This design was run with modified .lib files in place of the original ASAP7 PDK's. Gate delays, capacitances and power were changed (see the excerpt below), so these are not the results of the original ASAP7. The PDK's .lef, .gds and wire RC files are unchanged.

==> src/rtl/cpu_pkg.sv <==
// Shared definitions for the multicycle CPU core: opcodes, FSM states, flag bit positions.
package cpu_pkg;

    typedef enum logic [1:0] {
        FETCH = 2'd0,
        EXEC  = 2'd1,
        HALT  = 2'd2
    } state_e;

    localparam logic [7:0] OP_NOP = 8'h00;
    localparam logic [7:0] OP_LDI = 8'h01;
    localparam logic [7:0] OP_ADD = 8'h02;
    localparam logic [7:0] OP_SUB = 8'h03;
    localparam logic [7:0] OP_AND = 8'h04;
    localparam logic [7:0] OP_OR  = 8'h05;
    localparam logic [7:0] OP_XOR = 8'h06;
    localparam logic [7:0] OP_SHL = 8'h07;
    localparam logic [7:0] OP_SHR = 8'h08;
    localparam logic [7:0] OP_JMP = 8'h09;
    localparam logic [7:0] OP_JZ  = 8'h0A;
    localparam logic [7:0] OP_JC  = 8'h0B;
    localparam logic [7:0] OP_OUT = 8'h0C;
    localparam logic [7:0] OP_HLT = 8'hFF;

    localparam int FLAG_Z = 0;
    localparam int FLAG_C = 1;
    localparam int FLAG_N = 2;
    localparam int FLAG_V = 3;

endpackage

==> src/rtl/cpu_regfile.sv <==
// Register file: one write port, two combinational read ports, cleared by reset.
module cpu_regfile #(
    parameter int DATA_W = 8,
    parameter int NREGS  = 4,
    localparam int IDX_W = $clog2(NREGS)
) (
    input  logic              clk,
    input  logic              rst_n,
    input  logic              we,
    input  logic [IDX_W-1:0]  waddr,
    input  logic [DATA_W-1:0] wdata,
    input  logic [IDX_W-1:0]  raddr_a,
    input  logic [IDX_W-1:0]  raddr_b,
    output logic [DATA_W-1:0] rdata_a,
    output logic [DATA_W-1:0] rdata_b
);

    logic [DATA_W-1:0] mem_q [NREGS];
    logic [DATA_W-1:0] mem_d [NREGS];

    assign rdata_a = mem_q[raddr_a];
    assign rdata_b = mem_q[raddr_b];

    // Next register contents: hold everything, overwrite the addressed entry on a write.
    always_comb begin
        // NOTE: start from the held value so every path assigns mem_d and no latch is inferred.
        mem_d = mem_q;
        if (we) begin
            mem_d[waddr] = wdata;
        end
    end

    // Register storage with asynchronous clear.
    always_ff @(posedge clk or negedge rst_n) begin
        if (!rst_n) begin
            // NOTE: the architectural registers must read 0 after reset, so this small array is reset explicitly.
            for (int i = 0; i < NREGS; i++) begin
                mem_q[i] <= '0;
            end
        end else begin
            // NOTE: non-blocking assignment keeps all flops updating together at the clock edge.
            mem_q <= mem_d;
        end
    end

endmodule

==> src/rtl/cpu_core_mc.sv <==
// Multicycle CPU core: FETCH over a req/valid handshake, single-cycle EXEC, HALT until reset.
module cpu_core_mc
    import cpu_pkg::*;
#(
    parameter int          DATA_W   = 8,
    parameter int          ADDR_W   = 6,
    parameter int          NREGS    = 4,
    parameter int unsigned RESET_PC = 0
) (
    input  logic                  clk,
    input  logic                  rst,
    output logic                  imem_req,
    output logic [ADDR_W-1:0]     imem_addr,
    input  logic                  imem_valid,
    input  logic [8+2*DATA_W-1:0] imem_rdata,
    output logic [DATA_W-1:0]     out_data,
    output logic                  out_valid,
    output logic [7:0]            flags,
    output logic                  halted,
    output logic                  error,
    output logic [15:0]           retired
);

    localparam int IW    = 8 + 2 * DATA_W;
    localparam int IDX_W = $clog2(NREGS);

    state_e            state_q, state_d;
    logic [ADDR_W-1:0] pc_q, pc_d;
    logic [7:0]        ir_q, ir_d;
    logic [DATA_W-1:0] op1_q, op1_d;
    logic [DATA_W-1:0] op2_q, op2_d;
    logic [3:0]        flags_q, flags_d;
    logic [DATA_W-1:0] out_data_q, out_data_d;
    logic              out_valid_q, out_valid_d;
    logic              req_q, req_d;
    logic              halted_q, halted_d;
    logic              error_q, error_d;
    logic [15:0]       retired_q, retired_d;

    logic [IDX_W-1:0]  rd_idx, rs_idx;
    logic [DATA_W-1:0] rd_val, rs_val;
    logic              rf_we;
    logic [DATA_W-1:0] rf_wdata;
    logic [ADDR_W-1:0] jump_tgt;

    logic [DATA_W:0]   sum, diff;
    logic [DATA_W-1:0] alu_res;
    logic              alu_c, alu_v, alu_op;

    // Register indices use only the low bits of the operand fields.
    assign rd_idx   = IDX_W'(op1_q);
    assign rs_idx   = IDX_W'(op2_q);
    assign jump_tgt = ADDR_W'(op1_q);

    cpu_regfile #(
        .DATA_W (DATA_W),
        .NREGS  (NREGS)
    ) u_regfile (
        .clk     (clk),
        .rst_n   (rst),
        .we      (rf_we),
        .waddr   (rd_idx),
        .wdata   (rf_wdata),
        .raddr_a (rd_idx),
        .raddr_b (rs_idx),
        .rdata_a (rd_val),
        .rdata_b (rs_val)
    );

    // ALU: result, carry/borrow and signed overflow for the flag-setting opcodes.
    always_comb begin
        sum     = {1'b0, rd_val} + {1'b0, rs_val};
        diff    = {1'b0, rd_val} - {1'b0, rs_val};
        alu_res = '0;
        alu_c   = 1'b0;
        alu_v   = 1'b0;
        alu_op  = 1'b1;
        case (ir_q)
            OP_ADD: begin
                alu_res = sum[DATA_W-1:0];
                alu_c   = sum[DATA_W];
                alu_v   = (rd_val[DATA_W-1] == rs_val[DATA_W-1]) &&
                          (alu_res[DATA_W-1] != rd_val[DATA_W-1]);
            end
            OP_SUB: begin
                alu_res = diff[DATA_W-1:0];
                alu_c   = diff[DATA_W];
                alu_v   = (rd_val[DATA_W-1] != rs_val[DATA_W-1]) &&
                          (alu_res[DATA_W-1] != rd_val[DATA_W-1]);
            end
            OP_AND: alu_res = rd_val & rs_val;
            OP_OR:  alu_res = rd_val | rs_val;
            OP_XOR: alu_res = rd_val ^ rs_val;
            OP_SHL: begin
                alu_res = {rd_val[DATA_W-2:0], 1'b0};
                alu_c   = rd_val[DATA_W-1];
            end
            OP_SHR: begin
                alu_res = {1'b0, rd_val[DATA_W-1:1]};
                alu_c   = rd_val[0];
            end
            default: alu_op = 1'b0;
        endcase
    end

    // Next-state logic for the FETCH/EXEC/HALT sequencer and all architectural state.
    always_comb begin
        state_d     = state_q;
        pc_d        = pc_q;
        ir_d        = ir_q;
        op1_d       = op1_q;
        op2_d       = op2_q;
        flags_d     = flags_q;
        out_data_d  = out_data_q;
        out_valid_d = 1'b0;
        req_d       = req_q;
        halted_d    = halted_q;
        error_d     = error_q;
        retired_d   = retired_q;
        rf_we       = 1'b0;
        rf_wdata    = alu_res;

        case (state_q)
            FETCH: begin
                if (!req_q) begin
                    req_d = 1'b1;
                end else if (imem_valid) begin
                    ir_d    = imem_rdata[IW-1 -: 8];
                    op1_d   = imem_rdata[2*DATA_W-1 -: DATA_W];
                    op2_d   = imem_rdata[DATA_W-1:0];
                    pc_d    = pc_q + ADDR_W'(1);
                    req_d   = 1'b0;
                    state_d = EXEC;
                end
            end
            EXEC: begin
                state_d   = FETCH;
                req_d     = 1'b1;
                retired_d = retired_q + 16'd1;
                if (alu_op) begin
                    rf_we           = 1'b1;
                    flags_d[FLAG_Z] = (alu_res == '0);
                    flags_d[FLAG_C] = alu_c;
                    flags_d[FLAG_N] = alu_res[DATA_W-1];
                    flags_d[FLAG_V] = alu_v;
                end else begin
                    case (ir_q)
                        OP_NOP: ;
                        OP_LDI: begin
                            rf_we    = 1'b1;
                            rf_wdata = op2_q;
                        end
                        OP_JMP: pc_d = jump_tgt;
                        OP_JZ:  if (flags_q[FLAG_Z]) pc_d = jump_tgt;
                        OP_JC:  if (flags_q[FLAG_C]) pc_d = jump_tgt;
                        OP_OUT: begin
                            out_data_d  = rd_val;
                            out_valid_d = 1'b1;
                        end
                        OP_HLT: begin
                            state_d  = HALT;
                            req_d    = 1'b0;
                            halted_d = 1'b1;
                        end
                        default: begin
                            state_d   = HALT;
                            req_d     = 1'b0;
                            halted_d  = 1'b1;
                            error_d   = 1'b1;
                            retired_d = retired_q;
                        end
                    endcase
                end
            end
            default: begin
                req_d = 1'b0;
            end
        endcase
    end

    // Sequencer and architectural registers with asynchronous clear.
    always_ff @(posedge clk or negedge rst) begin
        if (!rst) begin
            state_q     <= FETCH;
            pc_q        <= ADDR_W'(RESET_PC);
            ir_q        <= '0;
            op1_q       <= '0;
            op2_q       <= '0;
            flags_q     <= '0;
            out_data_q  <= '0;
            out_valid_q <= 1'b0;
            req_q       <= 1'b0;
            halted_q    <= 1'b0;
            error_q     <= 1'b0;
            retired_q   <= '0;
        end else begin
            state_q     <= state_d;
            pc_q        <= pc_d;
            ir_q        <= ir_d;
            op1_q       <= op1_d;
            op2_q       <= op2_d;
            flags_q     <= flags_d;
            out_data_q  <= out_data_d;
            out_valid_q <= out_valid_d;
            req_q       <= req_d;
            halted_q    <= halted_d;
            error_q     <= error_d;
            retired_q   <= retired_d;
        end
    end

    assign imem_req  = req_q;
    assign imem_addr = pc_q;
    assign out_data  = out_data_q;
    assign out_valid = out_valid_q;
    assign flags     = {4'b0000, flags_q};
    assign halted    = halted_q;
    assign error     = error_q;
    assign retired   = retired_q;

endmodule

==> config.mk <==
export PLATFORM = asap7
export DESIGN_NAME = cpu_core_mc
export DESIGN_NICKNAME = d
export VERILOG_FILES = /design/src/rtl/cpu_pkg.sv /design/src/rtl/cpu_regfile.sv /design/src/rtl/cpu_core_mc.sv
export SDC_FILE = /design/constraint.sdc
export NUM_CORES = 1
export LEC_CHECK = 0
export BUFFER_PORTS_ARGS = -buffer_cell BUFx2_ASAP7_75t_R
export CAP_MARGIN = 0
export CORE_MARGIN = 0.5
export CORE_UTILIZATION = 55
export CORNER = TC
export CTS_BUF_LIST = BUFx16f_ASAP7_75t_R
export DETAILED_ROUTE_END_ITERATION = 6
export GPL_TIMING_DRIVEN = 1
export PLACE_DENSITY = 0.79
export REMOVE_ABC_BUFFERS = 1
export SLEW_MARGIN = 30
export SYNTH_ARGS = -nofsm -noshare
export SYNTH_HDL_FRONTEND = slang
export SYNTH_HIERARCHICAL = 1
export SYNTH_MINIMUM_KEEP_SIZE = 0
export SYNTH_SLANG_ARGS = --single-unit
export TC_NLDM_LIB_FILES = /design/modified/asap7sc7p5t_AO_RVT_TT_nldm_211120.lib /design/modified/asap7sc7p5t_INVBUF_RVT_TT_nldm_220122.lib /design/modified/asap7sc7p5t_OA_RVT_TT_nldm_211120.lib /design/modified/asap7sc7p5t_SIMPLE_RVT_TT_nldm_211120.lib /design/modified/asap7sc7p5t_SEQ_RVT_TT_nldm_220123.lib
==> constraint.sdc <==
# times in ps, capacitances in fF
create_clock -name clk -period 811 [get_ports clk]
set_clock_uncertainty 15 [all_clocks]
set_input_delay 40.55 -clock clk [delete_from_list [all_inputs] [get_ports clk]]
set_output_delay 40.55 -clock clk [all_outputs]
set_load 5 [all_outputs]
==> asap7_excerpts/config.mk <==
# Some lines of asap7/config.mk
# A value set with ?= is a default, which the design's own settings replace.
export DONT_USE_CELLS          = *x1p*_ASAP7* *xp*_ASAP7*
export DONT_USE_CELLS          += SDF* ICG*
export MIN_ROUTING_LAYER       ?= M2
export MIN_CLK_ROUTING_LAYER   ?= M4
export MAX_ROUTING_LAYER       ?= M7
==> asap7_excerpts/tech.lef <==
# Some lines of asap7/lef/asap7_tech_1x_201209.lef
LAYER M1
  TYPE ROUTING ;
  DIRECTION VERTICAL ;
  PITCH 0.036 ;
  WIDTH 0.018 ;
END M1
LAYER M2
  TYPE ROUTING ;
  DIRECTION HORIZONTAL ;
  WIDTH 0.018 ;
  PITCH 0.045 0.036 ;
END M2
LAYER M3
  TYPE ROUTING ;
  DIRECTION VERTICAL ;
  PITCH 0.036 ;
  WIDTH 0.018 ;
END M3
LAYER M4
  TYPE ROUTING ;
  DIRECTION HORIZONTAL ;
  PITCH 0.048 ;
  WIDTH 0.024 ;
END M4
LAYER M5
  TYPE ROUTING ;
  DIRECTION VERTICAL ;
  PITCH 0.048 ;
  WIDTH 0.024 ;
END M5
LAYER M6
  TYPE ROUTING ;
  DIRECTION HORIZONTAL ;
  PITCH 0.064 ;
  WIDTH 0.032 ;
END M6
LAYER M7
  TYPE ROUTING ;
  DIRECTION VERTICAL ;
  PITCH 0.064 ;
  WIDTH 0.032 ;
  TYPE ROUTING ;
  DIRECTION VERTICAL ;
END M7
# Some lines of asap7/lef/asap7sc7p5t_28_R_1x_220121a.lef
SITE asap7sc7p5t
  CLASS CORE ;
  SIZE 0.054 BY 0.270 ;
END asap7sc7p5t
==> asap7_excerpts/setRC.tcl <==
# Some lines of asap7/setRC.tcl
# kohm/um and fF/um, for estimates until the routed wires are extracted.
set_layer_rc -layer M2 -resistance 4.62311E-02 -capacitance 1.84542E-01
set_layer_rc -layer M3 -resistance 3.63251E-02 -capacitance 1.53955E-01
set_layer_rc -layer M4 -resistance 2.03083E-02 -capacitance 1.89434E-01
set_layer_rc -layer M5 -resistance 1.93005E-02 -capacitance 1.71593E-01
set_layer_rc -layer M6 -resistance 1.18619E-02 -capacitance 1.76146E-01
set_layer_rc -layer M7 -resistance 1.25311E-02 -capacitance 1.47030E-01
set_wire_rc -signal -resistance 3.23151E-02 -capacitance 1.73323E-01
set_wire_rc -clock -resistance 5.13971E-02 -capacitance 1.44549E-01
==> asap7_excerpts/modified/cells.lib <==
/* modified .lib: these are not the original PDK's values */
/* Excerpt of the modified library that the flow read. It holds, for a selection of cell families,
   the type with the most total area after synthesis of the first run. Some cells of the worst setup
   path after synthesis of the first run are included. Some of that path's arcs have their delay
   table, with only the index points near the path's slews and loads. Of an arc's conditions, only
   those that set its delay on the path are kept. Further tables are examples, with their first few
   index points only. Units and nominal conditions, the same in each file, are given once. Other
   cells, attributes and tables are omitted. */
/* /design/modified/asap7sc7p5t_AO_RVT_TT_nldm_211120.lib (modified) */
library (asap7sc7p5t_AO_RVT_TT_nldm_211120) {
  delay_model : table_lookup;
  capacitive_load_unit (1,ff);
  leakage_power_unit : "1pW";
  time_unit : "1ps";
  voltage_unit : "1V";
  nom_voltage : 0.7;
  lu_table_template (delay_template_7x7_x1) {
    variable_1 : input_net_transition;
    variable_2 : total_output_net_capacitance;
  }
  power_lut_template (power_template_7x7_x1) {
    variable_1 : input_transition_time;
    variable_2 : total_output_net_capacitance;
  }
  cell (AO21x1_ASAP7_75t_R) {
    area : 0.08748;
    leakage_power () {
      value : 226.893;
    }
    pin (Y) {
      direction : output;
      function : "(A1 * A2) + (B)";
      internal_power () {
        related_pin : "B";
        when : "(!A1 * !A2)";
        rise_power (power_template_7x7_x1) {
          index_1 ("5, 10, 20");
          index_2 ("0.72, 1.44");
          values ( \
            "0.0980398, 0.101972", \
            "0.0940046, 0.0977149", \
            "0.0900509, 0.0931779" \
          );
        }
      }
    }
    pin (A1) {
      direction : input;
      capacitance : 0.567145;
      rise_capacitance : 0.567145;
      fall_capacitance : 0.558429;
    }
    pin (A2) {
      direction : input;
      capacitance : 0.58142;
      rise_capacitance : 0.58142;
      fall_capacitance : 0.581002;
    }
    pin (B) {
      direction : input;
      capacitance : 0.582152;
      rise_capacitance : 0.5758;
      fall_capacitance : 0.582152;
    }
  }
  cell (AO221x1_ASAP7_75t_R) {
    area : 0.1458;
    pin (Y) {
      direction : output;
      function : "(A1 * A2) + (B1 * B2) + (C)";
      timing () {
        related_pin : "B1";
        timing_sense : positive_unate;
        timing_type : combinational;
        when : "(A1 * !A2 * B2 * !C)";
        cell_fall (delay_template_7x7_x1) {
          index_1 ("10, 20");
          index_2 ("1.44, 2.88, 5.76");
          values ( \
            "38.6989, 45.9318, 58.4468", \
            "41.9447, 49.177, 61.7397" \
          );
        }
      }
    }
    pin (A1) {
      direction : input;
      capacitance : 0.481348;
      rise_capacitance : 0.474219;
      fall_capacitance : 0.481348;
    }
    pin (A2) {
      direction : input;
      capacitance : 0.446358;
      rise_capacitance : 0.4441;
      fall_capacitance : 0.446358;
    }
    pin (B1) {
      direction : input;
      capacitance : 0.528193;
      rise_capacitance : 0.527998;
      fall_capacitance : 0.528193;
    }
    pin (B2) {
      direction : input;
      capacitance : 0.494653;
      rise_capacitance : 0.494653;
      fall_capacitance : 0.488993;
    }
    pin (C) {
      direction : input;
      capacitance : 0.491291;
      rise_capacitance : 0.484757;
      fall_capacitance : 0.491291;
    }
  }
}
/* /design/modified/asap7sc7p5t_INVBUF_RVT_TT_nldm_220122.lib (modified) */
library (asap7sc7p5t_INVBUF_RVT_TT_nldm_211120) {
  lu_table_template (delay_template_7x7_x1) {
    variable_1 : input_net_transition;
    variable_2 : total_output_net_capacitance;
  }
  cell (BUFx2_ASAP7_75t_R) {
    area : 0.0729;
    leakage_power () {
      value : 298.773;
    }
    pin (Y) {
      direction : output;
      function : "A";
      timing () {
        related_pin : "A";
        timing_sense : positive_unate;
        timing_type : combinational;
        cell_rise (delay_template_7x7_x1) {
          index_1 ("40, 80");
          index_2 ("1.44, 2.88, 5.76, 11.52");
          values ( \
            "49.7324, 55.872, 66.8212, 87.6184", \
            "62.9559, 69.2784, 80.307, 101.216" \
          );
        }
      }
    }
    pin (A) {
      direction : input;
      capacitance : 0.470166;
      rise_capacitance : 0.470166;
      fall_capacitance : 0.470122;
    }
  }
  cell (INVx1_ASAP7_75t_R) {
    area : 0.04374;
    leakage_power () {
      value : 104.364;
    }
    pin (Y) {
      direction : output;
      function : "!A";
      timing () {
        related_pin : "A";
        timing_sense : negative_unate;
        timing_type : combinational;
        cell_fall (delay_template_7x7_x1) {
          index_1 ("20, 40, 80, 160");
          index_2 ("0.72, 1.44, 2.88, 5.76, 11.52");
          values ( \
            "13.1379, 17.3866, 23.9222, 36.0061, 60.3187", \
            "17.2497, 23.1694, 31.9582, 45.5637, 69.7515", \
            "22.5648, 30.8333, 43.1556, 61.2852, 88.4471", \
            "29.274, 40.6106, 57.6751, 82.8468, 119.768" \
          );
        }
      }
    }
    pin (A) {
      direction : input;
      capacitance : 0.551736;
      rise_capacitance : 0.551736;
      fall_capacitance : 0.551486;
    }
  }
}
/* /design/modified/asap7sc7p5t_OA_RVT_TT_nldm_211120.lib (modified) */
library (asap7sc7p5t_OA_RVT_TT_nldm_211120) {
  lu_table_template (delay_template_7x7_x1) {
    variable_1 : input_net_transition;
    variable_2 : total_output_net_capacitance;
  }
  cell (OA211x2_ASAP7_75t_R) {
    area : 0.11664;
    pin (Y) {
      direction : output;
      function : "(A1 * B * C) + (A2 * B * C)";
      timing () {
        related_pin : "C";
        timing_sense : positive_unate;
        timing_type : combinational;
        when : "(A1 * A2 * B)";
        cell_fall (delay_template_7x7_x1) {
          index_1 ("20, 40, 80, 160");
          index_2 ("1.44, 2.88");
          values ( \
            "53.4721, 58.6462", \
            "63.213, 68.3795", \
            "81.396, 86.6465", \
            "109.854, 115.691" \
          );
        }
      }
    }
    pin (A1) {
      direction : input;
      capacitance : 0.473449;
      rise_capacitance : 0.468629;
      fall_capacitance : 0.473449;
    }
    pin (A2) {
      direction : input;
      capacitance : 0.501401;
      rise_capacitance : 0.501151;
      fall_capacitance : 0.501401;
    }
    pin (B) {
      direction : input;
      capacitance : 0.381998;
      rise_capacitance : 0.381998;
      fall_capacitance : 0.375923;
    }
    pin (C) {
      direction : input;
      capacitance : 0.39232;
      rise_capacitance : 0.39232;
      fall_capacitance : 0.38398;
    }
  }
  cell (OA21x2_ASAP7_75t_R) {
    area : 0.10206;
    leakage_power () {
      value : 209.83;
    }
    pin (Y) {
      direction : output;
      function : "(A1 * B) + (A2 * B)";
    }
    pin (A1) {
      direction : input;
      capacitance : 0.538043;
      rise_capacitance : 0.530731;
      fall_capacitance : 0.538043;
    }
    pin (A2) {
      direction : input;
      capacitance : 0.567344;
      rise_capacitance : 0.566406;
      fall_capacitance : 0.567344;
    }
    pin (B) {
      direction : input;
      capacitance : 0.555474;
      rise_capacitance : 0.555474;
      fall_capacitance : 0.548158;
    }
  }
}
/* /design/modified/asap7sc7p5t_SIMPLE_RVT_TT_nldm_211120.lib (modified) */
library (asap7sc7p5t_SIMPLE_RVT_TT_nldm_211120) {
  lu_table_template (delay_template_7x7_x1) {
    variable_1 : input_net_transition;
    variable_2 : total_output_net_capacitance;
  }
  power_lut_template (power_template_7x7_x1) {
    variable_1 : input_transition_time;
    variable_2 : total_output_net_capacitance;
  }
  cell (AND3x1_ASAP7_75t_R) {
    area : 0.08748;
    pin (Y) {
      direction : output;
      function : "(A * B * C)";
      timing () {
        related_pin : "B";
        timing_sense : positive_unate;
        timing_type : combinational;
        cell_fall (delay_template_7x7_x1) {
          index_1 ("20, 40");
          index_2 ("0.72, 1.44");
          values ( \
            "38.1335, 43.3063", \
            "47.9927, 53.3556" \
          );
        }
      }
    }
    pin (A) {
      direction : input;
      capacitance : 0.489497;
      rise_capacitance : 0.488955;
      fall_capacitance : 0.489497;
    }
    pin (B) {
      direction : input;
      capacitance : 0.459002;
      rise_capacitance : 0.459002;
      fall_capacitance : 0.449114;
    }
    pin (C) {
      direction : input;
      capacitance : 0.458401;
      rise_capacitance : 0.458401;
      fall_capacitance : 0.4476;
    }
  }
  cell (AND4x1_ASAP7_75t_R) {
    area : 0.10206;
    leakage_power () {
      value : 191.626;
    }
    pin (Y) {
      direction : output;
      function : "(A * B * C * D)";
    }
    pin (A) {
      direction : input;
      capacitance : 0.493535;
      rise_capacitance : 0.492574;
      fall_capacitance : 0.493535;
    }
    pin (B) {
      direction : input;
      capacitance : 0.458592;
      rise_capacitance : 0.458592;
      fall_capacitance : 0.44917;
    }
    pin (C) {
      direction : input;
      capacitance : 0.455922;
      rise_capacitance : 0.455922;
      fall_capacitance : 0.444955;
    }
    pin (D) {
      direction : input;
      capacitance : 0.471257;
      rise_capacitance : 0.471257;
      fall_capacitance : 0.460486;
    }
  }
  cell (FAx1_ASAP7_75t_R) {
    area : 0.20412;
    pin (CON) {
      direction : output;
      function : "(!A * !B) + (!A * !CI) + (!B * !CI)";
      timing () {
        related_pin : "CI";
        timing_sense : negative_unate;
        timing_type : combinational;
        when : "(!A * B)";
        cell_rise (delay_template_7x7_x1) {
          index_1 ("10, 20, 40");
          index_2 ("1.44, 2.88");
          values ( \
            "30.2768, 43.6505", \
            "33.9099, 47.2653", \
            "41.6332, 54.9949" \
          );
        }
      }
    }
    pin (SN) {
      direction : output;
      function : "(A * B * !CI) + (A * !B * CI) + (!A * B * CI) + (!A * !B * !CI)";
    }
    pin (A) {
      direction : input;
      capacitance : 1.71734;
      rise_capacitance : 1.71389;
      fall_capacitance : 1.71734;
    }
    pin (B) {
      direction : input;
      capacitance : 1.87691;
      rise_capacitance : 1.87611;
      fall_capacitance : 1.87691;
    }
    pin (CI) {
      direction : input;
      capacitance : 1.40479;
      rise_capacitance : 1.40276;
      fall_capacitance : 1.40479;
    }
  }
  cell (MAJx2_ASAP7_75t_R) {
    area : 0.13122;
    leakage_power () {
      value : 456.207;
    }
    pin (Y) {
      direction : output;
      function : "(A * B) + (A * C) + (B * C)";
    }
    pin (A) {
      direction : input;
      capacitance : 0.561761;
      rise_capacitance : 0.561419;
      fall_capacitance : 0.561761;
    }
    pin (B) {
      direction : input;
      capacitance : 1.06005;
      rise_capacitance : 1.05164;
      fall_capacitance : 1.06005;
    }
    pin (C) {
      direction : input;
      capacitance : 0.901469;
      rise_capacitance : 0.901469;
      fall_capacitance : 0.900687;
    }
  }
  cell (NAND2x1_ASAP7_75t_R) {
    area : 0.08748;
    leakage_power () {
      value : 114.044;
    }
    pin (Y) {
      direction : output;
      function : "(!A) + (!B)";
    }
    pin (A) {
      direction : input;
      capacitance : 1.00008;
      rise_capacitance : 1.00008;
      fall_capacitance : 0.963511;
    }
    pin (B) {
      direction : input;
      capacitance : 1.00023;
      rise_capacitance : 0.998731;
      fall_capacitance : 1.00023;
    }
  }
  cell (NAND3x1_ASAP7_75t_R) {
    area : 0.16038;
    pin (Y) {
      direction : output;
      function : "(!A) + (!B) + (!C)";
      timing () {
        related_pin : "C";
        timing_sense : negative_unate;
        timing_type : combinational;
        cell_rise (delay_template_7x7_x1) {
          index_1 ("20, 40");
          index_2 ("0.72, 1.44, 2.88");
          values ( \
            "36.41, 41.8825, 52.9651", \
            "49.2535, 55.7002, 66.8834" \
          );
        }
      }
    }
    pin (A) {
      direction : input;
      capacitance : 1.30652;
      rise_capacitance : 1.30541;
      fall_capacitance : 1.30652;
    }
    pin (B) {
      direction : input;
      capacitance : 1.27293;
      rise_capacitance : 1.27293;
      fall_capacitance : 1.21924;
    }
    pin (C) {
      direction : input;
      capacitance : 1.22008;
      rise_capacitance : 1.22008;
      fall_capacitance : 1.16132;
    }
  }
  cell (NOR2x1_ASAP7_75t_R) {
    area : 0.08748;
    leakage_power () {
      value : 109.964;
    }
    pin (Y) {
      direction : output;
      function : "(!A * !B)";
      timing () {
        related_pin : "A";
        timing_sense : negative_unate;
        timing_type : combinational;
        cell_rise (delay_template_7x7_x1) {
          index_1 ("5, 10");
          index_2 ("0.72, 1.44, 2.88");
          values ( \
            "11.3953, 14.84, 21.6263", \
            "13.2414, 16.7134, 23.5349" \
          );
        }
      }
      internal_power () {
        related_pin : "B";
        rise_power (power_template_7x7_x1) {
          index_1 ("5, 10, 20");
          index_2 ("0.72, 1.44");
          values ( \
            "0.36721, 0.374407", \
            "0.355569, 0.366642", \
            "0.347575, 0.353475" \
          );
        }
      }
    }
    pin (A) {
      direction : input;
      capacitance : 0.881197;
      rise_capacitance : 0.848094;
      fall_capacitance : 0.881197;
    }
    pin (B) {
      direction : input;
      capacitance : 0.895118;
      rise_capacitance : 0.895118;
      fall_capacitance : 0.892945;
    }
  }
  cell (OR3x1_ASAP7_75t_R) {
    area : 0.08748;
    leakage_power () {
      value : 131.386;
    }
    pin (Y) {
      direction : output;
      function : "(A) + (B) + (C)";
      timing () {
        related_pin : "C";
        timing_sense : positive_unate;
        timing_type : combinational;
        cell_fall (delay_template_7x7_x1) {
          index_1 ("5, 10, 20");
          index_2 ("1.44, 2.88");
          values ( \
            "43.5193, 51.7187", \
            "45.0857, 53.297", \
            "47.9609, 56.1383" \
          );
        }
      }
    }
    pin (A) {
      direction : input;
      capacitance : 0.485037;
      rise_capacitance : 0.485037;
      fall_capacitance : 0.483318;
    }
    pin (B) {
      direction : input;
      capacitance : 0.453511;
      rise_capacitance : 0.444229;
      fall_capacitance : 0.453511;
    }
    pin (C) {
      direction : input;
      capacitance : 0.453745;
      rise_capacitance : 0.443598;
      fall_capacitance : 0.453745;
    }
  }
  cell (TIEHIx1_ASAP7_75t_R) {
    area : 0.04374;
    leakage_power () {
      value : 1.42047;
    }
    pin (H) {
      direction : output;
      function : "1";
    }
  }
  cell (XNOR2x2_ASAP7_75t_R) {
    area : 0.16038;
    leakage_power () {
      value : 326.421;
    }
    pin (Y) {
      direction : output;
      function : "(A * B) + (!A * !B)";
      timing () {
        related_pin : "A";
        timing_sense : positive_unate;
        timing_type : combinational;
        when : "B";
        cell_rise (delay_template_7x7_x1) {
          index_1 ("5, 10");
          index_2 ("1.44, 2.88, 5.76");
          values ( \
            "32.3989, 37.8667, 47.2567", \
            "34.1072, 39.5743, 48.9661" \
          );
        }
      }
    }
    pin (A) {
      direction : input;
      capacitance : 0.933749;
      rise_capacitance : 0.929657;
      fall_capacitance : 0.933749;
    }
    pin (B) {
      direction : input;
      capacitance : 0.902734;
      rise_capacitance : 0.902734;
      fall_capacitance : 0.802339;
    }
  }
}
/* /design/modified/asap7sc7p5t_SEQ_RVT_TT_nldm_220123.lib (modified) */
library (asap7sc7p5t_SEQ_RVT_TT_nldm_220123) {
  lu_table_template (delay_template_7x7) {
    variable_1 : input_net_transition;
    variable_2 : total_output_net_capacitance;
  }
  power_lut_template (passive_power_template_7x1) {
    variable_1 : input_transition_time;
  }
  cell (DFFASRHQNx1_ASAP7_75t_R) {
    area : 0.37908;
    leakage_power () {
      value : 548.255;
    }
    pin (QN) {
      direction : output;
      function : "IQN";
      timing () {
        related_pin : "CLK";
        timing_sense : non_unate;
        timing_type : rising_edge;
        cell_fall (delay_template_7x7) {
          index_1 ("5, 10, 20");
          index_2 ("0.72, 1.44, 2.88");
          values ( \
            "91.5535, 101.733, 117.628", \
            "94.5486, 104.751, 120.654", \
            "100.424, 110.63, 126.536" \
          );
        }
      }
    }
    pin (CLK) {
      direction : input;
      capacitance : 0.435125;
      rise_capacitance : 0.435125;
      fall_capacitance : 0.43343;
      internal_power () {
        when : "(!D * !RESETN * !SETN * !QN)";
        rise_power (passive_power_template_7x1) {
          index_1 ("5, 10, 20");
          values ( \
            "0.408531, 0.404085, 0.396619" \
          );
        }
      }
    }
    pin (D) {
      direction : input;
      capacitance : 0.527978;
      rise_capacitance : 0.527978;
      fall_capacitance : 0.52523;
    }
    pin (RESETN) {
      direction : input;
      capacitance : 0.695403;
      rise_capacitance : 0.695403;
      fall_capacitance : 0.693085;
    }
    pin (SETN) {
      direction : input;
      capacitance : 1.01468;
      rise_capacitance : 1.01261;
      fall_capacitance : 1.01468;
    }
    ff (IQN,IQNN) {
      clear : "!SETN";
      clocked_on : "CLK";
      next_state : "!D";
      preset : "!RESETN";
    }
  }
}
Results with the modified .lib:
# ---- Use of the excerpt's cells after synthesis of the first run
# cell count total_area_um2
set synth_cells_by_type {}
lappend synth_cells_by_type {DFFASRHQNx1 94 35.634}
lappend synth_cells_by_type {AO21x1 106 9.273}
lappend synth_cells_by_type {NOR2x1 64 5.599}
lappend synth_cells_by_type {INVx1 107 4.680}
lappend synth_cells_by_type {NAND2x1 35 3.062}
lappend synth_cells_by_type {BUFx2 38 2.770}
lappend synth_cells_by_type {OA21x2 26 2.654}
lappend synth_cells_by_type {OA211x2 22 2.566}
lappend synth_cells_by_type {AND4x1 23 2.347}
lappend synth_cells_by_type {XNOR2x2 14 2.245}
lappend synth_cells_by_type {OR3x1 25 2.187}
lappend synth_cells_by_type {AND3x1 14 1.225}
lappend synth_cells_by_type {MAJx2 9 1.181}
lappend synth_cells_by_type {FAx1 4 0.816}
lappend synth_cells_by_type {AO221x1 5 0.729}
lappend synth_cells_by_type {NAND3x1 3 0.481}
lappend synth_cells_by_type {TIEHIx1 2 0.087}
lappend synth_cells_by_type {{types not in the excerpt (31)} 136 16.315}
lappend synth_cells_by_type {{all cells} 727 93.851}

# ---- Cell delays on the worst setup path before layout of the first run
# OpenSTA, ideal clock, no wires.
dict set report synth_path_start {
  path_kind {reg2reg}
  launch_clock_arrival_ps 0.0
}
# cell arc edge_in_out in_slew_ps fanout load_fF cell_delay_ps
set synth_arcs {}
lappend synth_arcs {DFFASRHQNx1 {CLK -> QN} {rise -> fall} 0.0 4 2.46 110.0}
lappend synth_arcs {INVx1 {A -> Y} {fall -> rise} 61.5 4 2.03 37.0}
lappend synth_arcs {BUFx2 {A -> Y} {rise -> rise} 43.1 9 5.09 65.3}
lappend synth_arcs {INVx1 {A -> Y} {rise -> fall} 48.1 8 3.07 35.2}
lappend synth_arcs {OA211x2 {C -> Y} {fall -> fall} 40.1 1 0.58 60.2}
lappend synth_arcs {AO21x1 {B -> Y} {fall -> fall} 16.1 6 4.19 44.3}
lappend synth_arcs {NAND2x1 {A -> Y} {fall -> rise} 39.7 2 1.12 43.4}
lappend synth_arcs {INVx1 {A -> Y} {rise -> fall} 44.4 2 1.85 26.6}
lappend synth_arcs {FAx1 {CI -> CON} {fall -> rise} 29.5 2 1.45 37.7}
lappend synth_arcs {INVx1 {A -> Y} {rise -> fall} 60.3 1 1.40 26.7}
lappend synth_arcs {FAx1 {CI -> CON} {fall -> rise} 29.9 2 1.48 38.1}
lappend synth_arcs {INVx1 {A -> Y} {rise -> fall} 61.9 2 1.48 27.7}
lappend synth_arcs {AO21x1 {B -> Y} {fall -> fall} 31.0 2 1.37 36.3}
lappend synth_arcs {AO221x1 {B1 -> Y} {fall -> fall} 18.5 3 1.97 44.2}
lappend synth_arcs {AND3x1 {B -> Y} {fall -> fall} 25.2 1 0.45 38.8}
lappend synth_arcs {OR3x1 {C -> Y} {fall -> fall} 13.5 2 1.54 46.7}
lappend synth_arcs {NAND3x1 {C -> Y} {fall -> rise} 25.0 2 1.11 42.7}
lappend synth_arcs {AO21x1 {B -> Y} {rise -> rise} 46.3 4 1.94 35.0}
lappend synth_arcs {AND4x1 {D -> Y} {rise -> rise} 27.0 1 0.58 62.0}
lappend synth_arcs {AO21x1 {B -> Y} {rise -> rise} 27.5 1 0.53 23.4}
dict set report synth_capture {
  arrival_time_ps 881.3
  required_ps 758.4
  setup_slack_ps -123.0
}

Results with the modified .lib:
==> qor.yml, run 1 <==
status: "finished with violations"
violations: "setup timing"
pwr-share-clk: 0.203
grt_pass1_wl_mm: 3.15
setup.worst_path.start_class: "register"
finalWirelength_mm: 2.00
relSlewSlack: 0.474
synth_flop_cell: "DFFASRHQNx1"
p_sw_mw: 0.290
first_pass_iters: 4
worst-path-stages: 18
cpMaxStageDelayCell: "DFFASRHQNx1"
maxSlewViolCount: 0
cts.sinks: 94
crit_path_max_fanout: 8
fmax_mhz: 1190
ios: 69
syn_inst: 727
die_w_um: 14.1
synth_compound_area_frac: 0.251
period_needed_ps: 838
yosys.area_share.adder: 0.0213
die_h_um: 14.1
synth_xor_area_frac: 0.0360
cpPeakStageDelay_ps: 114
synthArstFlopShare: 1.00
drive_gt1_frac: 0.336
wire_per_inst_um: 1.88
cpMostUsedCell: "AO21x1"
layout_commonest_cell: "BUFx2"
grt_max_degree: 74
worst-path-buf-inv: 4
max_cap_violations: 0
netlist_area_um2: 93.9
ys_seq_area_frac: 0.380
diodes: 0
routabilityCongestion: 0.570
combPwrFrac: 0.536
path_clk_slew_ps: 23
clockRootBuffer: "BUFx16f"
p_seq_frac: 0.261
hold_ws_ps: 20.4
syn_avg_cell_area_um2: 0.129
synth_simple_gate_area_frac: 0.216
first_iter_violations: 186
stdcell_area_um2: 116
critPathTopFamily: "simple AND/OR/NAND/NOR gates"
synth-seq-cells: 94
p_leak_nw: 180
die_area_um2: 198
finalCritPeriodShare: 1.03
drtAntennaViolNets: 0
setup_viol: 4
syn2layout_area_growth_pct: 23.6
min_path_type: "primary input to async pin"
dp.final_hpwl_mm: 1.45
r2r_slack_ps: -27
end_kind: "register"
h-tree-depth: 3
utilization: 0.688
place_area_um2: 107
cts_made_buffers: 9
crit_type: "register to register"
viasPerCell: 7.10
insertion_delay_ps: 91
fin_nets: 994
netSwitchingFraction: 0.342
yosysWarningCount: 33
vias: 7555
worstPathArrival_ps: 883
clockBufferDepth: 2
ys_types: 48
numPortBuffers: 62
power_density_nw_per_um2: 7310
crit_chain: "INVx2 -> NAND2x1 -> OA211x2 -> AO21x1 -> NAND2x1 -> INVx1 -> FAx1 -> INVx1 -> FAx1 -> INVx1 -> AO21x1 -> AO221x1 -> AND3x1 -> OR3x1 -> NAND3x1 -> AO21x1 -> AND4x1 -> AO21x1"
fin_ws_ps: -26.8
r2r_cells: 18
start_util: 0.556
worst-slew-pin-transition_ps: 168
gr-usage-all-layers: 0.124
row_count: 48
core_um2: 169
rsz0062_at_grt: "yes"
grt_pass1_vias: 6671
intPower_mw: 0.558
synth_comb_area_leader: "compound AO/OA/AOI/OAI gates"
hold_violations: 0
final_cell_mix: "BUFx2 (109), AO21x1 (104), INVx1 (103), DFFASRHQNx1 (94), TIEHIx1 (94)"
required_ps: 856
gr-total-overflow: 0
cts_tree: "done"
drc: 0
peakVddDrop_mv: 2.57
==> layout make-up <==
class                   count  area [µm²]
clock buffers               9        2.89
clock inverters             7        1.08
fillers                   841        52.7
inverters                 107        4.75
multi-input cells         473        49.3
flip-flops and latches     94        35.6
well taps                  96        2.80
tie cells                  98        4.29
repair buffers            180        15.3
==> registers in the layout, indices dropped and copies added, names as in the netlist, 4 cells and up <==
name / cells
op2_q: 8
ir_q: 8
op1_q: 6
flags_q: 4
out_data: 8
u_regfile/mem_q: 32
imem_addr: 6
retired: 16
==> cell families (layout without fill, tap and decap cells) <==
logic type,Yosys count,after routing
and+or+nand+nor,218,218
buffers and inverters,157,303
DFF,94,94
adders and majority gates,13,13
other,3,98
xor gates and xnor gates,21,21
AOI/OAI and AO/OA,221,221
==> cells in the mapped netlist, types with 5 or more instances <==
cell / instances / area [µm²]
OAI21x1: 18 / 2.10
DFFASRHQNx1: 94 / 35.6
AND2x2: 20 / 1.75
OA21x2: 26 / 2.65
NOR2x1: 64 / 5.60
INVx1: 107 / 4.68
NAND2x1: 35 / 3.06
AND4x1: 23 / 2.35
AND3x1: 14 / 1.22
OR4x1: 13 / 1.33
OA211x2: 22 / 2.57
OR2x2: 10 / 0.875
MAJx2: 9 / 1.18
BUFx2: 38 / 2.77
AO21x1: 106 / 9.27
AO221x1: 5 / 0.729
AO32x1: 6 / 0.700
XOR2x2: 6 / 0.962
AOI21x1: 11 / 1.28
XNOR2x2: 14 / 2.25
BUFx3: 7 / 0.612
OR3x1: 25 / 2.19
==> layer usage <==
layer  GRT usage  routed length (µm)  vias up
M4        0.0241                 210       74
M3         0.255                1030      515
M2         0.296                 707     4132
M7             0                   0        -
M1             -                   -     2834
M6             0                   0        0
M5        0.0280                  53        0
==> final timing paths <==
check,startpoint,end
min reg2reg,flags_q[1],flags_q[1]
max,op2_q[1],u_regfile/mem_q[15]
min in group clk,imem_rdata[5],op2_q[5]
max reg2reg,op2_q[1],u_regfile/mem_q[15]
max in group asynchronous,rst,u_regfile/mem_q[10]
min,rst,op1_q[5]
==> through the flow <==
step	setup slack [ps]	setup TNS (ps)	std cells	total power [mW]
after detailed placement	-54.3	-251	991	0.655
after global routing	-50.2	-212	1064	0.871
after global placement	-39.1	-140	991	0.652
final	-26.8	-48.0	1064	0.848
after floorplan	-251	-3530	772	0.541
after CTS	-27.3	-52.6	1057	0.833
==> tightest hold or removal path, delay by kind of cell <==
family | cells | cell delay, ps
buffers and inverters | 4 | 146
==> power groups by stage <==
stage | clock network (mW) | logic (mW) | registers (mW)
after floorplan | 0 | 0.312 | 0.229
after global placement | 0 | 0.427 | 0.225
after detailed placement | 0 | 0.430 | 0.225
after CTS | 0.173 | 0.440 | 0.221
after global routing | 0.178 | 0.470 | 0.223
final | 0.172 | 0.454 | 0.221
==> repair_timing <==
item | in CTS | in global routing
pin swaps | 3 | 10
setup endpoints to repair | 13 | 14
hold buffers | 47 | 1
hold endpoints to repair | 44 | 18
resized for setup | 5 | 11
setup buffers | 3 | 2
Note: power is estimated with default switching activity, not from simulation.
==> run 2: changes to the inputs <==
SETUP_SLACK_MARGIN = 50.0   (was unset)
Results with the modified .lib:
==> run 2 against run 1 <==
Net effect: the run still ends with setup timing unresolved; die area is the same; count of clock-buffer cells in the layout is the same; via count grew 0.19%; worst hold slack gained 0.39 ps; cell count grew 0.85%; routed wire length grew 1.2%; combinational power grew 5.5%; utilization grew 1.1 points.
==> qor.yml, run 2 (same netlist as run 1, synthesis figures left out) <==
violations: "setup timing"
first_pass_iters: 5
first_iter_violations: 197
critPathTopFamily: "simple AND/OR/NAND/NOR gates"
total_power_mw: 0.873
grt_max_degree: 74
hold_violations: 0
required_ps: 857
maxSlewViolCount: 0
fin_nets: 1003
rsz0062_at_grt: "yes"
power_density_nw_per_um2: 7410
cts_tree: "done"
finalCritPeriodShare: 1.04
p_leak_nw: 187
place_area_um2: 107
finalWirelength_mm: 2.02
start_util: 0.556
dp.final_hpwl_mm: 1.45
die_w_um: 14.1
h-tree-depth: 3
crit_chain: "INVx2 -> NAND2x1 -> OA211x2 -> AO21x1 -> NAND2x1 -> INVx2 -> FAx1 -> INVx1 -> FAx1 -> INVx1 -> AO21x1 -> AO221x1 -> AND3x1 -> OR3x1 -> NAND3x1 -> AO21x1 -> AND4x1 -> AO21x1"
setup.worst_path.start_class: "register"
cpMostUsedCell: "AO21x1"
wl_m3_mm: 1.05
min_path_type: "primary input to async pin"
end_kind: "register"
drtAntennaViolNets: 0
grt_pass1_wl_mm: 3.19
crit_type: "register to register"
cpMaxStageDelayCell: "DFFASRHQNx1"
gr-usage-all-layers: 0.125
hold_ws_ps: 20.8
cts_made_buffers: 9
syn2layout_area_growth_pct: 25.5
drive_gt1_frac: 0.351
layout_commonest_cell: "BUFx2"
final_cell_mix: "BUFx2 (109), INVx1 (102), AO21x1 (100), DFFASRHQNx1 (94), TIEHIx1 (94)"
ios: 69
largest_register_ffs: 32
cts.sinks: 94
relSlewSlack: 0.471
path_clk_slew_ps: 24
status: "finished with violations"
crit_path_max_fanout: 7
wire_per_inst_um: 1.88
diodes: 0
viasPerCell: 7.05
clockRootBuffer: "BUFx16f"
setup_viol: 4
worst-path-buf-inv: 4
worstPathArrival_ps: 888
gr-total-overflow: 0
period_needed_ps: 843
grt_pass1_vias: 6775
core_um2: 169
stdcell_area_um2: 118
regMostFlops: "u_regfile/mem_q"
fin_ws_ps: -31.7
vias: 7569
m2Wirelength_um: 716
max_cap_violations: 0
wl_m4_um: 206
numPortBuffers: 62
die_h_um: 14.1
die_area_um2: 198
worst-slew-pin-transition_ps: 169
cpPeakStageDelay_ps: 114
clockBufferDepth: 2
row_count: 48
peakVddDrop_mv: 2.58
setup_tns_ps: -54.9
routabilityCongestion: 0.570
drc: 0
fmax_mhz: 1190
insertion_delay_ps: 91
-- run 2: cell types whose count changed in the layout (fill, tap and decap cells not counted), moves of 2 or more --
cell | previous run | this run
AND2x2 | 20 | 18
AO21x1 | 104 | 100
AO21x2 | 5 | 9
AND2x4 | 1 | 3
BUFx6f | 6 | 10
BUFx3 | 59 | 61
NAND2x1 | 35 | 33
NAND2x2 | 0 | 2
BUFx4 | 1 | 3
-- run 2: through the flow --
step | setup slack (ps) | utilization | instances
after floorplan | -251 | - | 772
after global placement | -39.1 | 0.632 | 991
after detailed placement | -54.3 | 0.632 | 991
after CTS | -24.1 | 0.690 | 1066
after global routing | -55.2 | 0.699 | 1073
final | -31.7 | 0.699 | 1073
-- run 2: cell type report --
cell class / count / area (µm²)
clock buffers: 9 / 2.89
tie cells: 98 / 4.29
repair buffers: 189 / 16.5
flip-flops and latches: 94 / 35.6
well taps: 96 / 2.80
multi-input cells: 473 / 49.8
inverters: 107 / 4.77
fillers: 819 / 50.8
clock inverters: 7 / 1.08
-- run 2: tightest hold or removal path: cells and delay by family --
kind	cells	cell delay (ps)
buffers and inverters	4	147
-- run 2: final timing paths --
kind | startpoint | end | slack (ps) | depth (start not counted)
setup reg to reg | op2_q[1] | u_regfile/mem_q[15] | -32 | 18
max in group asynchronous | rst | u_regfile/mem_q[10] | 585 | 6
hold / removal | rst | op1_q[5] | 21 | 4
hold reg to reg | flags_q[1] | flags_q[1] | 82 | 1
min in group clk | imem_rdata[5] | op2_q[5] | 25 | 4
setup / recovery | op2_q[1] | u_regfile/mem_q[15] | -32 | 18
-- run 2: power breakdown --
| group | switching [mW] | internal (mW) |
|---|---|---|
| Combinational | 0.214 | 0.265 |
| Sequential | 0.0225 | 0.199 |
| Clock | 0.0588 | 0.114 |
| Total | 0.295 | 0.578 |
-- run 2: what timing repair did --
action,CTS,global route
pin swaps,12,14
resized for setup,28,6
setup buffers,10,2
cloned,2,0
hold endpoints to repair,44,18
hold buffers,47,1
setup endpoints to repair,28,28
-- run 2: metal layers --
layer | vias up | GRT usage | part of all wire
M1 | 2852 | - | -
M2 | 4151 | 0.298 | 0.35
M3 | 504 | 0.261 | 0.52
M4 | 62 | 0.0235 | 0.10
M5 | 0 | 0.0276 | 0.024
M6 | 0 | 0 | 0
M7 | - | 0 | 0
==> run 3: changes to the inputs <==
ABC_AREA = 1   (was unset)
CORE_UTILIZATION = 61   (was 55)
PLACE_DENSITY = 0.83   (was 0.79)
clock period = 850 ps   (was 811 ps; I/O delays follow)
Results with the modified .lib:
==> run 3 against run 2 <==
Net effect: the flow now finishes without violations; non-clock buffer count decreased by 32; combinational power increased by 23%; via count increased by 2.3%; global-route usage increased by 0.23 points; sequential power increased by 14%; total power increased by 16%; cell area increased by 9.2%; critical path type unchanged; sequential cell count unchanged; sequential share of layout area decreased by 2.5 points; critical endpoint is now u_regfile/mem_q[23]; synthesized area increased by 15%; worst setup slack improved by 93 ps; count of clock-buffer cells in the layout unchanged.
==> qor.yml, run 3 <==
status: "complete, no violations"
insertion_delay_ps: 91
worstPathArrival_ps: 830
viasPerCell: 6.55
clockRootBuffer: "BUFx16f"
largest_register_ffs: 32
netlist.area_leader.share: 0.330
stdcell_area_um2: 129
relSlewSlack: 0.317
cts_tree: "done"
required_ps: 891
die_area_um2: 204
place_area_um2: 118
syn2layout_area_growth_pct: 19.2
end_kind: "register"
row_count: 49
drive_gt1_frac: 0.253
max_cap_violations: 0
synthArstFlopShare: 1.00
period_needed_ps: 789
synth_area_leaders: "DFFASRHQNx1 (33%), NOR2x1 (14%), NOR3x1 (7.6%)"
fmax_mhz: 1270
synth_flop_cell: "DFFASRHQNx1"
fin_nets: 1111
finalWirelength_mm: 2.10
yosysWarningCount: 33
power_density_nw_per_um2: 7860
diodes: 0
peakVddDrop_mv: 2.64
rsz0062_at_grt: "yes"
post-synth-top-area-cell: "DFFASRHQNx1"
setup_viol: 0
regMostFlops: "u_regfile/mem_q"
cpMaxStageDelayCell: "DFFASRHQNx1"
p_leak_nw: 171
first_pass_iters: 4
fin_cells: 1183
dp.final_hpwl_mm: 1.55
dp_cells: 1100
grt_max_degree: 75
core_um2: 175
ios: 69
syn_inst: 859
cts.sinks: 94
clockBufferDepth: 2
synth_commonest_cells: "NOR2x1 (173), INVx1 (167), DFFASRHQNx1 (94)"
gr-total-overflow: 0
final_cell_mix: "NOR2x1 (172), INVx1 (158), BUFx2 (108), DFFASRHQNx1 (94), TIEHIx1 (94)"
crit_path_max_fanout: 9
grt_pass1_vias: 7185
synth-seq-cells: 94
ys_seq_area_frac: 0.330
grt_pass1_wl_mm: 3.40
critPathTopFamily: "compound AO/OA/AOI/OAI gates"
numPortBuffers: 62
path_clk_slew_ps: 25
cts_made_buffers: 9
vias: 7744
cpPeakStageDelay_ps: 128
die_w_um: 14.3
ys_types: 41
worst-path-buf-inv: 5
crit_type: "register to register"
wl_m4_um: 195
netlist_area_um2: 108
drtAntennaViolNets: 0
layout_commonest_cell: "NOR2x1"
start_util: 0.616
highest_layer: "M5"
worst-slew-pin-transition_ps: 218
yosysMostFrequentCell: "NOR2x1"
first_iter_violations: 127
maxSlewViolCount: 0
h-tree-depth: 3
drc: 0
gr-usage-all-layers: 0.127
wire_per_inst_um: 1.77
setup.worst_path.start_class: "register"
min_path_type: "primary input to async pin"
die_h_um: 14.3
routabilityCongestion: 0.587
syn_avg_cell_area_um2: 0.126
m2Wirelength_um: 748
wl_m3_mm: 1.11
finalCritPeriodShare: 0.928
crit_chain: "INVx3 -> BUFx3 -> OAI21x1 -> AOI21x1 -> NOR2x1 -> FAx1 -> INVx2 -> FAx1 -> INVx1 -> NAND2x1 -> AOI21x1 -> AO21x2 -> AO21x1 -> AOI21x1 -> NOR2x1 -> OA21x2 -> INVx2 -> NOR3x1 -> NOR2x1"
hold_violations: 0
-- run 3: cell count changes in the layout (fill, tap and decap cells not counted), sizes merged, moves of 25 or more --
cell   previous run  this run
OR3              26         1
OAI21            18        53
INV             112       186
AOI21            11        69
NOR2             64       193
AND4             25         0
BUF             198       166
AO21            109        53
NOR3              2        52
-- run 3: timing repair --
item	4_1_cts	5_1_grt
hold buffers	47	0
setup buffers	6	13
setup endpoints to repair	7	11
gates resized for setup	11	11
cloned	0	1
pin swaps	2	6
hold endpoints to repair	43	0
-- run 3: worst paths after layout --
path                              startpoint                  end  slack [ps]  depth (start not counted)
max in group asynchronous                rst  u_regfile/mem_q[19]         732                          3
worst min-delay path                     rst                error          12                          3
worst max-delay path                op2_q[0]  u_regfile/mem_q[23]          61                         19
worst max register to register      op2_q[0]  u_regfile/mem_q[23]          61                         19
min in group clk                  imem_valid             imem_req          22                          6
worst min register to register  imem_addr[3]         imem_addr[3]          83                          1
-- run 3: cell families after synthesis --
kind of cell             after synthesis  share of synthesized area
AND/OR/NAND/NOR                      300                      0.296
buffers and inverters                225                      0.116
AO/OA/AOI/OAI                        217                      0.226
flip-flops                            94                      0.330
XOR/XNOR                              15                     0.0223
adder cells (fa/ha/maj)                5                    0.00878
other                                  3                    0.00122
-- run 3: where the power goes --
group	internal (mW)	leakage (nW)	switching, mW	total [mW]
sequential	0.220	27.5	0.0325	0.252
combinational	0.267	131	0.321	0.588
clock	0.111	12.6	0.0592	0.171
-- run 3: cell type report --
class | instances | area [µm²]
tie | 98 | 4.29
sequential | 94 | 35.6
inverter | 182 | 8.44
clock inverter | 7 | 1.63
timing repair inverter | 1 | 0.0437
multi-input combinational | 537 | 59.7
clock buffer | 9 | 2.89
fill | 850 | 46.4
timing repair buffer | 157 | 13.2
tap | 98 | 2.86
-- run 3: per-layer routing --
metal | track usage | vias to the layer above
M7 | 0 | -
M4 | 0.0212 | 57
M6 | 0 | 0
M5 | 0.0303 | 0
M3 | 0.269 | 445
M1 | - | 3001
M2 | 0.300 | 4241
-- run 3: worst reg2reg max path, stage by stage (launching register included) --
cell and delay (ps):
DFFASRHQNx1 128, INVx3 42, BUFx3 53, OAI21x1 17
AOI21x1 22, NOR2x1 41, FAx1 48, INVx2 24
FAx1 32, INVx1 33, NAND2x1 44, AOI21x1 28
AO21x2 46, AO21x1 35, AOI21x1 18, NOR2x1 30
OA21x2 33, INVx2 21, NOR3x1 26, NOR2x1 20
-- run 3: per-stage QoR --
| step | hold slack [ps] | utilization | TNS [ps] | setup slack (ps) | power (mW) |
|---|---|---|---|---|---|
| floorplan | -9.53 | - | -6126 | -273 | 0.705 |
| global placement | 41.9 | 0.673 | 0 | 18.7 | 0.784 |
| detailed placement | 42.3 | 0.676 | 0 | 5.29 | 0.791 |
| CTS | 15.0 | 0.726 | 0 | 50.1 | 0.977 |
| global route | 14.6 | 0.735 | 0 | 36.4 | 1.04 |
| finish | 12.1 | 0.735 | 0 | 61.5 | 1.01 |
